==> src/rtl/ram_port_arbiter.sv <==
// Two-port arbiter/sequencer for one synchronous single-port RAM.
// Bounded-burst round-robin grants, 1-cycle read return to the issuing port.
module ram_port_arbiter #(
  parameter int MEM_DEPTH  = 8,
  parameter int DATA_WIDTH = 16,
  parameter int ADDR_WIDTH = $clog2(MEM_DEPTH) + 1,
  parameter int MAX_BURST  = 4
) (
  input  logic                  clk,
  input  logic                  rst_n,
  input  logic                  a_req,
  input  logic                  a_we,
  input  logic [ADDR_WIDTH-1:0] a_addr,
  input  logic [DATA_WIDTH-1:0] a_wdata,
  output logic                  a_gnt,
  output logic                  a_rvalid,
  output logic [DATA_WIDTH-1:0] a_rdata,
  input  logic                  b_req,
  input  logic                  b_we,
  input  logic [ADDR_WIDTH-1:0] b_addr,
  input  logic [DATA_WIDTH-1:0] b_wdata,
  output logic                  b_gnt,
  output logic                  b_rvalid,
  output logic [DATA_WIDTH-1:0] b_rdata,
  output logic [ADDR_WIDTH-1:0] ram_addr,
  output logic                  ram_we,
  output logic                  ram_oe,
  output logic [DATA_WIDTH-1:0] ram_wr_data,
  input  logic [DATA_WIDTH-1:0] ram_rd_data
);

  typedef enum logic [1:0] {IDLE, OWN_A, OWN_B} state_t;

  localparam logic [3:0] BURST_MAX = 4'(MAX_BURST);

  state_t     state;
  logic [3:0] cnt;
  logic       pri;          // 0 selects A, 1 selects B when both request from IDLE
  logic       gnt_a, gnt_b;
  logic       a_vld_p1, b_vld_p1;

  function automatic logic [3:0] sat_inc(input logic [3:0] c);
    return (c >= BURST_MAX) ? BURST_MAX : c + 4'd1;
  endfunction

  // Stage p0: combinational grant and RAM command mux
  always_comb begin
    gnt_a = 1'b0;
    gnt_b = 1'b0;
    case (state)
      OWN_A: begin
        if (a_req && (!b_req || cnt < BURST_MAX)) gnt_a = 1'b1;
        else if (b_req)                           gnt_b = 1'b1;
      end
      OWN_B: begin
        if (b_req && (!a_req || cnt < BURST_MAX)) gnt_b = 1'b1;
        else if (a_req)                           gnt_a = 1'b1;
      end
      default: begin
        if (a_req && (!b_req || !pri)) gnt_a = 1'b1;
        else if (b_req)                gnt_b = 1'b1;
      end
    endcase
    if (!rst_n) begin
      gnt_a = 1'b0;
      gnt_b = 1'b0;
    end
  end

  assign a_gnt = gnt_a;
  assign b_gnt = gnt_b;

  always_comb begin
    ram_addr    = '0;
    ram_we      = 1'b0;
    ram_wr_data = '0;
    if (gnt_a) begin
      ram_addr    = a_addr;
      ram_we      = a_we;
      ram_wr_data = a_wdata;
    end else if (gnt_b) begin
      ram_addr    = b_addr;
      ram_we      = b_we;
      ram_wr_data = b_wdata;
    end
  end

  // Stage p1: ownership/burst state and read-return flags
  always_ff @(posedge clk or negedge rst_n) begin
    if (!rst_n) begin
      state    <= IDLE;
      cnt      <= '0;
      pri      <= 1'b0;
      a_vld_p1 <= 1'b0;
      b_vld_p1 <= 1'b0;
    end else begin
      a_vld_p1 <= gnt_a & ~a_we;
      b_vld_p1 <= gnt_b & ~b_we;
      if (gnt_a) begin
        if (state == OWN_A) begin
          cnt <= sat_inc(cnt);
        end else begin
          cnt <= 4'd1;
          // B still requesting yet lost the grant: its burst limit expired
          if (state == OWN_B && b_req) pri <= 1'b1;
        end
        state <= OWN_A;
      end else if (gnt_b) begin
        if (state == OWN_B) begin
          cnt <= sat_inc(cnt);
        end else begin
          cnt <= 4'd1;
          if (state == OWN_A && a_req) pri <= 1'b0;
        end
        state <= OWN_B;
      end else if (state != IDLE) begin
        state <= IDLE;
        pri   <= (state == OWN_A);
      end
    end
  end

  assign a_rvalid = a_vld_p1;
  assign b_rvalid = b_vld_p1;
  assign ram_oe   = a_vld_p1 | b_vld_p1;
  assign a_rdata  = a_vld_p1 ? ram_rd_data : '0;
  assign b_rdata  = b_vld_p1 ? ram_rd_data : '0;

endmodule
==> config.mk <==
export PLATFORM = asap7
export DESIGN_NAME = ram_port_arbiter
export DESIGN_NICKNAME = d
export VERILOG_FILES = /design/src/rtl/ram_port_arbiter.sv
export SDC_FILE = /design/constraint.sdc
export NUM_CORES = 1
export LEC_CHECK = 0
export BUFFER_PORTS_ARGS = -buffer_cell BUFx2_ASAP7_75t_R
export CAP_MARGIN = 5
export CORE_UTILIZATION = 26
export CORNER = TC
export DETAILED_ROUTE_END_ITERATION = 8
export SKIP_CTS_REPAIR_TIMING = 1
export SYNTH_ARGS = -nofsm -noshare
export SYNTH_HDL_FRONTEND = slang
export SYNTH_SLANG_ARGS = --single-unit
==> constraint.sdc <==
# times in ps, capacitances in fF
create_clock -name clk -period 240 [get_ports clk]
set_input_delay 0 -clock clk [delete_from_list [all_inputs] [get_ports clk]]
set_output_delay 0 -clock clk [all_outputs]
set_load 5 [all_outputs]
Word level (Yosys, flattened, before mapping)
Index checks and enable logic that the tools add are counted.
{"block": "classes", "n_addsub": 1, "n_mux": 35, "magnitude_cmp": 2, "bitwise_logic": 5, "eq_ne": 6, "n_reduce_logical": 15}
{"op": "16-bit 2-to-1 mux", "count": 4}
{"op": "4-bit 2-to-1 mux", "count": 7}
{"op": "1-bit 2-to-1 mux", "count": 19}
{"op": "2-bit 2-to-1 mux", "count": 3}
{"op": "1-bit logical AND", "count": 5}
{"op": "5-bit AND reduction", "count": 1}
{"op": "4-bit by 1-bit adder with 4-bit output, second input constant", "count": 1}
{"op": "4-bit by 3-bit >= comparator with 1-bit output, second input constant", "count": 1}
{"op": "4-bit by 3-bit less-than comparator with 1-bit output, second input constant", "count": 1}
{"op": "1-bit one-hot mux with 2 select lines", "count": 2}
{"op": "2-bit nonzero test", "count": 2}
{"op": "1-bit zero test", "count": 3}
{"op": "1-bit logical OR", "count": 3}
{"op": "3-bit by 2-bit inequality test with 1-bit output, second input constant", "count": 1}
{"op": "3-bit inequality test, second input constant", "count": 1}
{"op": "3-bit nonzero test", "count": 1}
{"op": "1-bit bitwise AND", "count": 2}
{"op": "2-bit by 1-bit == test with 1-bit output, second input constant", "count": 1}
{"op": "2-bit == test, second input constant", "count": 1}
{"op": "2-bit by 1-bit inequality test with 1-bit output, second input constant", "count": 1}
{"op": "2-bit inequality test, second input constant", "count": 1}
{"op": "1-bit NOT", "count": 2}
{"op": "1-bit OR", "count": 1}
{"block": "word_totals", "in_bits": 62, "ff_bits": 9}

Longest topological paths before layout
Gate-level depths: netlist of run 1.
{"block": "logic_depth", "depth_word": 8, "mapped_depth": 6, "ltp_nobuf": 5}

Worst setup path before layout of run 1
OpenSTA, ideal clock, no wires.
{"block": "synth_timing", "kind": "register -> output", "from": "reg state[1]", "to": "out ram_wr_data[0]", "n_path_buf": 1, "arrival_ps": 272.2, "t_required_ps": 240.0, "path_stages_with_launch": 6, "path_slack_ps": -32.2, "cell_sequence": "DFFASRHQNx1 INVx1 OR4x1 AND5x2 BUFx6f AO32x1"}
{"block": "synth_between", "elab_chain_len": 5, "word_cells_on_any_way": 8, "classes_between": "eq/ne (2); mux (6)"}
{"element": "start: declaration", "line_no": "36", "text": "state_t state;"}
{"element": "start signal: assignment", "line_no": "91", "text": "state <= IDLE;"}
{"element": "start signal: assignment", "line_no": "107", "text": "state <= OWN_A;"}
{"element": "start signal: assignment", "line_no": "115", "text": "state <= OWN_B;"}
{"element": "2-bit == test / 2-bit by 1-bit == test with 1-bit output (equally long branches)", "line_no": "50", "text": "case (state)"}
{"element": "1-bit one-hot mux with 2 select lines *", "line_no": "50"}
{"element": "1-bit 2-to-1 mux *", "line_no": "64", "text": "if (!rst_n) begin"}
{"element": "named net b_gnt", "line_no": "22", "text": "output logic b_gnt,"}
{"element": "16-bit 2-to-1 mux *", "line_no": "81", "text": "end else if (gnt_b) begin"}
{"element": "16-bit 2-to-1 mux *", "line_no": "77", "text": "if (gnt_a) begin"}
{"element": "end: declaration", "line_no": "28", "text": "output logic [DATA_WIDTH-1:0] ram_wr_data,"}
The timed path passes the listed nets; every way through them passes the cells marked *.

Worst setup path in the final report of run 1
{"block": "layout_timing", "from": "reg state[0]", "to": "out ram_wr_data[3]"}
{"block": "layout_between", "elab_chain_len": 5, "word_cells_on_any_way": 8, "classes_between": "eq/ne (2); mux (6)"}
{"element": "2-bit == test / 2-bit by 1-bit == test with 1-bit output (equally long branches)", "line_no": "50"}
{"element": "1-bit one-hot mux with 2 select lines", "line_no": "50"}
{"element": "1-bit 2-to-1 mux", "line_no": "64"}
{"element": "16-bit 2-to-1 mux", "line_no": "81"}
{"element": "16-bit 2-to-1 mux *", "line_no": "77"}
Mark *: on every way between the ends. The rest lies on a longest branch, timed or not.

==> results of run 1 <==
==> worst min-delay path: stages <==
cell and delay [ps]:
BUFx2 14, BUFx2 17, INVx1 6, AND2x2 17
==> Yosys cell counts <==
| master | count |
|---|---|
| OR3x1 | 5 |
| DFFASRHQNx1 | 8 |
| OA21x2 | 3 |
| AO221x1 | 1 |
| AND5x2 | 2 |
| TIEHIx1 | 1 |
| BUFx3 | 1 |
| OAI21x1 | 2 |
| BUFx6f | 3 |
| INVx1 | 12 |
| AO32x1 | 22 |
| OA31x2 | 1 |
| XOR2x1 | 1 |
| AO21x1 | 2 |
| OAI22x1 | 1 |
| AOI22x1 | 1 |
| OR2x2 | 2 |
| AND5x1 | 2 |
| AND4x2 | 1 |
| BUFx2 | 7 |
| AND4x1 | 1 |
| NOR3x1 | 1 |
| NOR2x1 | 4 |
| NAND2x1 | 4 |
| OR4x1 | 4 |
| AND2x2 | 35 |
==> area by class of cell <==
| class | count | area (um2) |
|---|---|---|
| fillers | 297 | 25.5 |
| repair buffers | 141 | 12.0 |
| multi-input cells | 98 | 11.1 |
| flip-flops and latches | 8 | 3.03 |
| well taps | 54 | 1.57 |
| inverters | 12 | 0.539 |
| tie cells | 8 | 0.350 |
| clock buffers | 3 | 0.219 |
==> worst max-delay path by stage <==
stage	endpoint	slack [ps]	cells past startpoint
after floorplan	ram_wr_data[0]	-20	5
after global placement	ram_wr_data[6]	-37	5
after detailed placement	ram_wr_data[6]	-40	5
after CTS	ram_wr_data[6]	-84	5
after global routing	ram_wr_data[1]	-68	7
final	ram_wr_data[3]	-63	5
==> layout by cell type, fill, tap and decap left out, types with 4 or more instances in the layout <==
master         n
INVx1         11
BUFx3         20
BUFx6f        19
TIEHIx1        8
DFFASRHQNx1    8
OR3x1          4
NAND2x1        4
AO32x1         4
BUFx2        104
AND5x2         4
AND2x2        35
NOR2x1         4
AO32x2        18
==> power breakdown <==
part            total, W  switching, W  internal [W]
logic           0.000184     0.0000909     0.0000926
clock network  0.0000267     0.0000139     0.0000128
registers      0.0000479    0.00000798     0.0000399
==> metrics by stage <==
stage	hold slack, ps	utilization
2_1_floorplan	-21.2	-
3_3_place_gp	3.22	0.472
3_5_place_dp	3.18	0.472
4_1_cts	-41.0	0.476
5_1_grt	1.21	0.530
6_report	1.63	0.530
==> cells by family (layout without fill, tap and decap cells) <==
logic type / Yosys count / after routing
buf+inv: 23 / 156
simple gates: 61 / 64
other cells: 1 / 8
flops: 8 / 8
xor+xnor: 1 / 1
compound gates: 33 / 33
==> layer usage <==
layer | GRT usage | vias to the layer above | wire length, um
M1 | - | 757 | -
M2 | 0.147 | 924 | 203
M3 | 0.115 | 175 | 254
M4 | 0.0335 | 59 | 87
M5 | 0.0533 | 0 | 45
M6 | 0 | 0 | 0
M7 | 0 | - | 0
==> registers in the layout, summed over array words and instances, names as in the netlist <==
name	flops
a_rvalid	1
b_rvalid	1
cnt	3
pri	1
state	2
==> results.md, run 1 <==
- Status: complete, but fails checks
- Violations in the final reports: setup timing
- Compound-gate portion of the synthesized area: 0.267
- Top post-synthesis cells by area: AND2x2 (21%), DFFASRHQNx1 (21%), AO32x1 (17%), AND5x2 (4.0%), INVx1 (3.6%)
- Total CTS buffers: 3
- Placed insts: 308
- Synth warn: 1
- Critical Path RT: 240 ps
- Delay of the slowest critical-path stage: 72 ps
- Final Hold Viols: 0
- Final worst slack: -62.9 ps
- Vias/cell: 5.91
- Max Clk Rate: 3300 MHz
- Die ar.: 90.7 um2
- Hold path cells: 4
- Setup slack after placement: -39.7 ps
- Synthesized cell area: 14.7 um2
- WS Path Type: flip-flop to primary output
- Clock sinks: 8
- Final WL: 590 um
- Nets: 334
- Final HPWL DP: 455 um
- Simple-Gate Fraction of Synth Area: 0.406
- Starting density of the core: 0.271
- Largest family of logic cells by synthesized area: simple AND/OR/NAND/NOR gates
- Horiz. Die Dim: 9.53 um
- WP data arrival: 303 ps
- Fin crit share: 1.26
- H-Tree Level Count: 1
- Clock transition at path regs: 17 ps
- Yosys reg bits: 8
- Area after DPL: 25.6 um2
- PnR Total Power: 0.000258 W
- DRT Pass-1 Iters: 4
- Critical path, cell by cell: BUFx3, OR4x2, AND5x2, AO32x2, BUFx3
- Final setup viols: 28
- Xor/xnor cell area share of the yosys netlist: 0.0119
- Yosys top cell by area: AND2x2
- Distinct cells, synth: 26
- Clock Skews: 2.25 ps
- Port bufs: 119
- Ant diodes: 0
- Core Rows: 27
- Gpl congestion: 0.587
- Core box area: 54.3 um2
- Die Ht: 9.53 um
- Wirelength per Cell: 1.82 um
- Measured slew at the worst slew-check pin: 101 ps
- Non-filler cells, final: 324
- Residual DRC: 0
- Ports: 120
- CP Launch Type: flip-flop
- Maxcap violations: 0
- Cells after Synth: 127
- Fin Setup TNS: -1455 ps
- Worst r2r path cells: 6
- Slew headroom: 0.685
- Share of layout cells above drive strength 1: 0.785
- Worst setup EP type: primary output
- DR vias: 1915
- Root Driver: BUFx2
- Min-Delay Startpoint: a_we
- First-pass GRT wire length: 806 um
- CTS tree: built
- Syn Area/Cell: 0.116 um2
- Most frequent CP cell: BUFx3
- Post-layout min period: 303 ps
- CP top delay family: simple AND/OR/NAND/NOR gates
- RSZ-0062 raised after global routing: yes
- Largest net degree at the start of global routing: 28
- VDD IR-drop max: 1.95 mV
- Worst Hold End: a_rvalid
- Synth top area share: 0.208
- PD cells: 8960 nW/um2
- Design Area, Final: 28.8 um2
- Worst reg2reg endpoint: cnt[0]
- DR iter-0 viols: 57
- Adder-Cell Fraction of Synth Area: 0
- Synthesis-to-finish area growth: 95.6%
- Crit path launch: state[0]
- Min-delay worst type: input port to flip-flop
- ANT nets after route: 0
- Clock latency on the worst-skew pair: 38 ps
- Clock Path Buffers: 2
- Total gr overflow: 0
- Reg2reg setup slack: -44 ps
- WP buf/inv: 2
- Total GRT Usage: 0.0698
- Slowest CP cell: DFFASRHQNx1
- Crit path max fanout: 7
- R2R Path Start: state[0]
- Seq/Total Area, Yosys: 0.206
- Max-slew violation count: 0
- Lkg Pwr: 29.3 nW
- Vias in the first global route: 1723
Power figures use the tool's default switching activity.
==> inputs of run 2 (changes only) <==
==> constraint.sdc (replaced) <==
# times in ps, capacitances in fF
create_clock -name clk -period 290 [get_ports clk]
set_input_delay 0 -clock clk [delete_from_list [all_inputs] [get_ports clk]]
set_output_delay 0 -clock clk [all_outputs]
set_load 10 [all_outputs]
==> run 2 against run 1 <==
  * The flow still finishes with violations (setup timing)
  * Clock skew is 0.13 ps lower
  * Combinational power is 3% lower
  * Cell area is 1.4% lower
  * Wire length is 1.7% lower
  * Global-route usage is 0.40 points lower
  * Largest power group unchanged
==> results.md, run 2 (synthesis results as in run 1) <==
- Most frequent cells in the layout: BUFx2 (102), AND2x2 (35), BUFx6f (25)
- Vias in the first global route: 1735 (+0.70%)
- Die ar.: 90.7 um2 (unchanged)
- Maxcap violations: 0 (unchanged)
- Residual DRC: 0 (unchanged)
- Clock Skews: 2.12 ps (-0.130 ps)
- Final HPWL DP: 434 um (-4.5%)
- Core box area: 54.3 um2 (unchanged)
- Final Hold Viols: 0 (unchanged)
- Clock latency on the worst-skew pair: 37 ps (about the same)
- Pint: 0.000117 W (-19%)
- Status: complete, but fails checks
- Gpl congestion: 0.535 (-8.8%)
- Final worst slack: -19.1 ps (+43.8 ps)
- Total GRT Usage: 0.0658 (-0.00404)
- Crit path max fanout: 5 (-2)
- Starting density of the core: 0.271 (unchanged)
- DR vias: 1908 (-0.37%)
- Biggest regs: cnt: 3 flops, state: 2 flops
- Fin crit share: 1.07
- Total CTS buffers: 3 (unchanged)
- Hold path cells: 2 (-2)
- Seq pwr share: 0.166 (-0.019)
- ANT nets after route: 0 (unchanged)
- Reg2reg setup slack: -8 ps (+36 ps)
- Critical Path RT: 290 ps (+50 ps)
- Worst r2r path cells: 7 (+1)
- Ports: 120 (unchanged)
- WS Path Type: flip-flop to primary output
- Largest net degree at the start of global routing: 28 (unchanged)
- M4 Wirelength: 93 um (+6.9%)
- Max-slew violation count: 0 (unchanged)
- Min-delay worst type: input port to flip-flop
- Wirelength per Cell: 1.82 um (+0.16%)
- Routed M2 length: 202 um (-0.49%)
- Measured slew at the worst slew-check pin: 100 ps (-0.298 ps)
- Clock transition at path regs: 16 ps (about the same)
- Cell count along the critical path: 6 (+1)
- Vias/cell: 6.00 (+1.5%)
- Clock sinks: 8 (unchanged)
- Total gr overflow: 0 (unchanged)
- CTS tree: built
- Delay of the slowest critical-path stage: 74 ps (+2 ps)
- Core Rows: 27 (unchanged)
- Commonest non-fill, non-tap cell in the layout: BUFx2
- WP buf/inv: 3 (+1)
- Min-Delay Startpoint: b_req
- CP Launch Type: flip-flop
- WP data arrival: 309 ps (+6 ps)
- Sw power: 0.000123 W (+8.6%)
- Synthesis-to-finish area growth: 92.9%
- PD cells: 8440 nW/um2 (-5.9%)
- Port bufs: 119 (unchanged)
- Worst setup EP type: primary output
- Slew headroom: 0.686 (+0.000932)
- Sw Ratio: 0.511 (+0.0744)
- M3 routed WL: 233 um (-8.3%)
- Critical path, cell by cell: INVx1, BUFx3, OR4x2, AND5x2, AO32x1, BUFx6f
- Horiz. Die Dim: 9.53 um (unchanged)
- Largest register FFs: 3 (unchanged)
- DRT Pass-1 Iters: 2 (-2)
- DR iter-0 viols: 36 (-37%)
- Final WL: 580 um (-1.7%)
- First-pass GRT wire length: 774 um (-4.0%)
- Max Clk Rate: 3240 MHz
- Violations in the final reports: setup timing
- Lkg Pwr: 28.9 nW (-1.4%)
- Clock Path Buffers: 2 (unchanged)
- Final setup viols: 25 (-11%)
- Top register by number of flip-flops: cnt
- Ant diodes: 0 (unchanged)
- Share of layout cells above drive strength 1: 0.708 (-0.0769)
- Comb power frac: 0.743 (+0.032)
- Hold Slack: 1.44 ps (-0.186 ps)
- Fin Setup TNS: -368 ps (+1087 ps)
- VDD IR-drop max: 1.58 mV (-19%)
- Worst reg2reg endpoint: cnt[0]
- R2R Path Start: state[1]
- Post-layout min period: 309 ps
- H-Tree Level Count: 1 (unchanged)
- CP top delay family: simple AND/OR/NAND/NOR gates
- Root Driver: BUFx2
- Worst Hold End: state[1]
- Die Ht: 9.53 um (unchanged)
- Nets: 328 (-1.8%)
- Clk network pwr share: 0.091 (-0.013)
- RSZ-0062 raised after global routing: yes
- Slowest CP cell: DFFASRHQNx1
-- run 2: cell count changes in the layout (fill, tap and decap cells not counted) --
cell / previous run / this run
AO32x1: 4 / 22
NAND2x1: 4 / 3
BUFx2: 104 / 102
NAND2x2: 0 / 1
AND4x1: 0 / 1
AO32x2: 18 / 0
BUFx6f: 19 / 25
INVx1: 11 / 12
INVx2: 1 / 0
BUFx3: 20 / 11
AND4x2: 2 / 1
BUFx4f: 1 / 0
-- run 2: power groups by stage --
stage	logic [W]	registers, W	clock network [W]
after CTS	0.000155	0.0000397	0.0000219
after global placement	0.000154	0.0000402	0
after global routing	0.000183	0.0000401	0.0000236
final	0.000178	0.0000397	0.0000218
after detailed placement	0.000154	0.0000403	0
after floorplan	0.000117	0.0000389	0
-- run 2: worst max path at each step --
stage                         from              to
after global placement    state[0]  ram_wr_data[7]
after CTS                 state[0]  ram_wr_data[4]
after global routing      state[1]     ram_addr[2]
final                     state[1]     ram_addr[3]
after floorplan           state[1]  ram_wr_data[0]
after detailed placement  state[0]  ram_wr_data[5]
-- run 2: final cells by class --
type | instances | area, um2
fill | 310 | 25.9
tie | 8 | 0.350
timing repair buffer | 135 | 11.8
multi-input combinational | 98 | 10.9
clock buffer | 3 | 0.219
sequential | 8 | 3.03
inverter | 12 | 0.525
tap | 54 | 1.57
-- run 2: metrics by stage --
step / cell area, um2 / power (W) / util / worst slack, ps / std cells
floorplan: 15.0 / 0.000156 / - / -7.09 / 134
global placement: 25.1 / 0.000194 / 0.462 / 3.01 / 305
detailed placement: 25.1 / 0.000195 / 0.462 / 0.705 / 305
CTS: 25.3 / 0.000216 / 0.466 / -43.1 / 308
global route: 28.4 / 0.000247 / 0.523 / -27.4 / 318
finish: 28.4 / 0.000240 / 0.523 / -19.1 / 318
-- run 2: worst reg2reg max path: cells and delay by family, from the launching register on --
kind / cells / stage delay, ps
AO/OA/AOI/OAI: 1 / 29
AND/OR/NAND/NOR: 3 / 111
buffers and inverters: 3 / 66
flip-flops: 1 / 74
-- run 2: per-layer routing --
metal  global-route usage  vias to the layer above  share of wire
M1                      -                      745              -
M2                  0.137                      936           0.35
M3                  0.108                      173           0.40
M4                 0.0455                       50           0.16
M5                 0.0369                        2          0.086
M6                      0                        2              0
M7                      0                        -              0
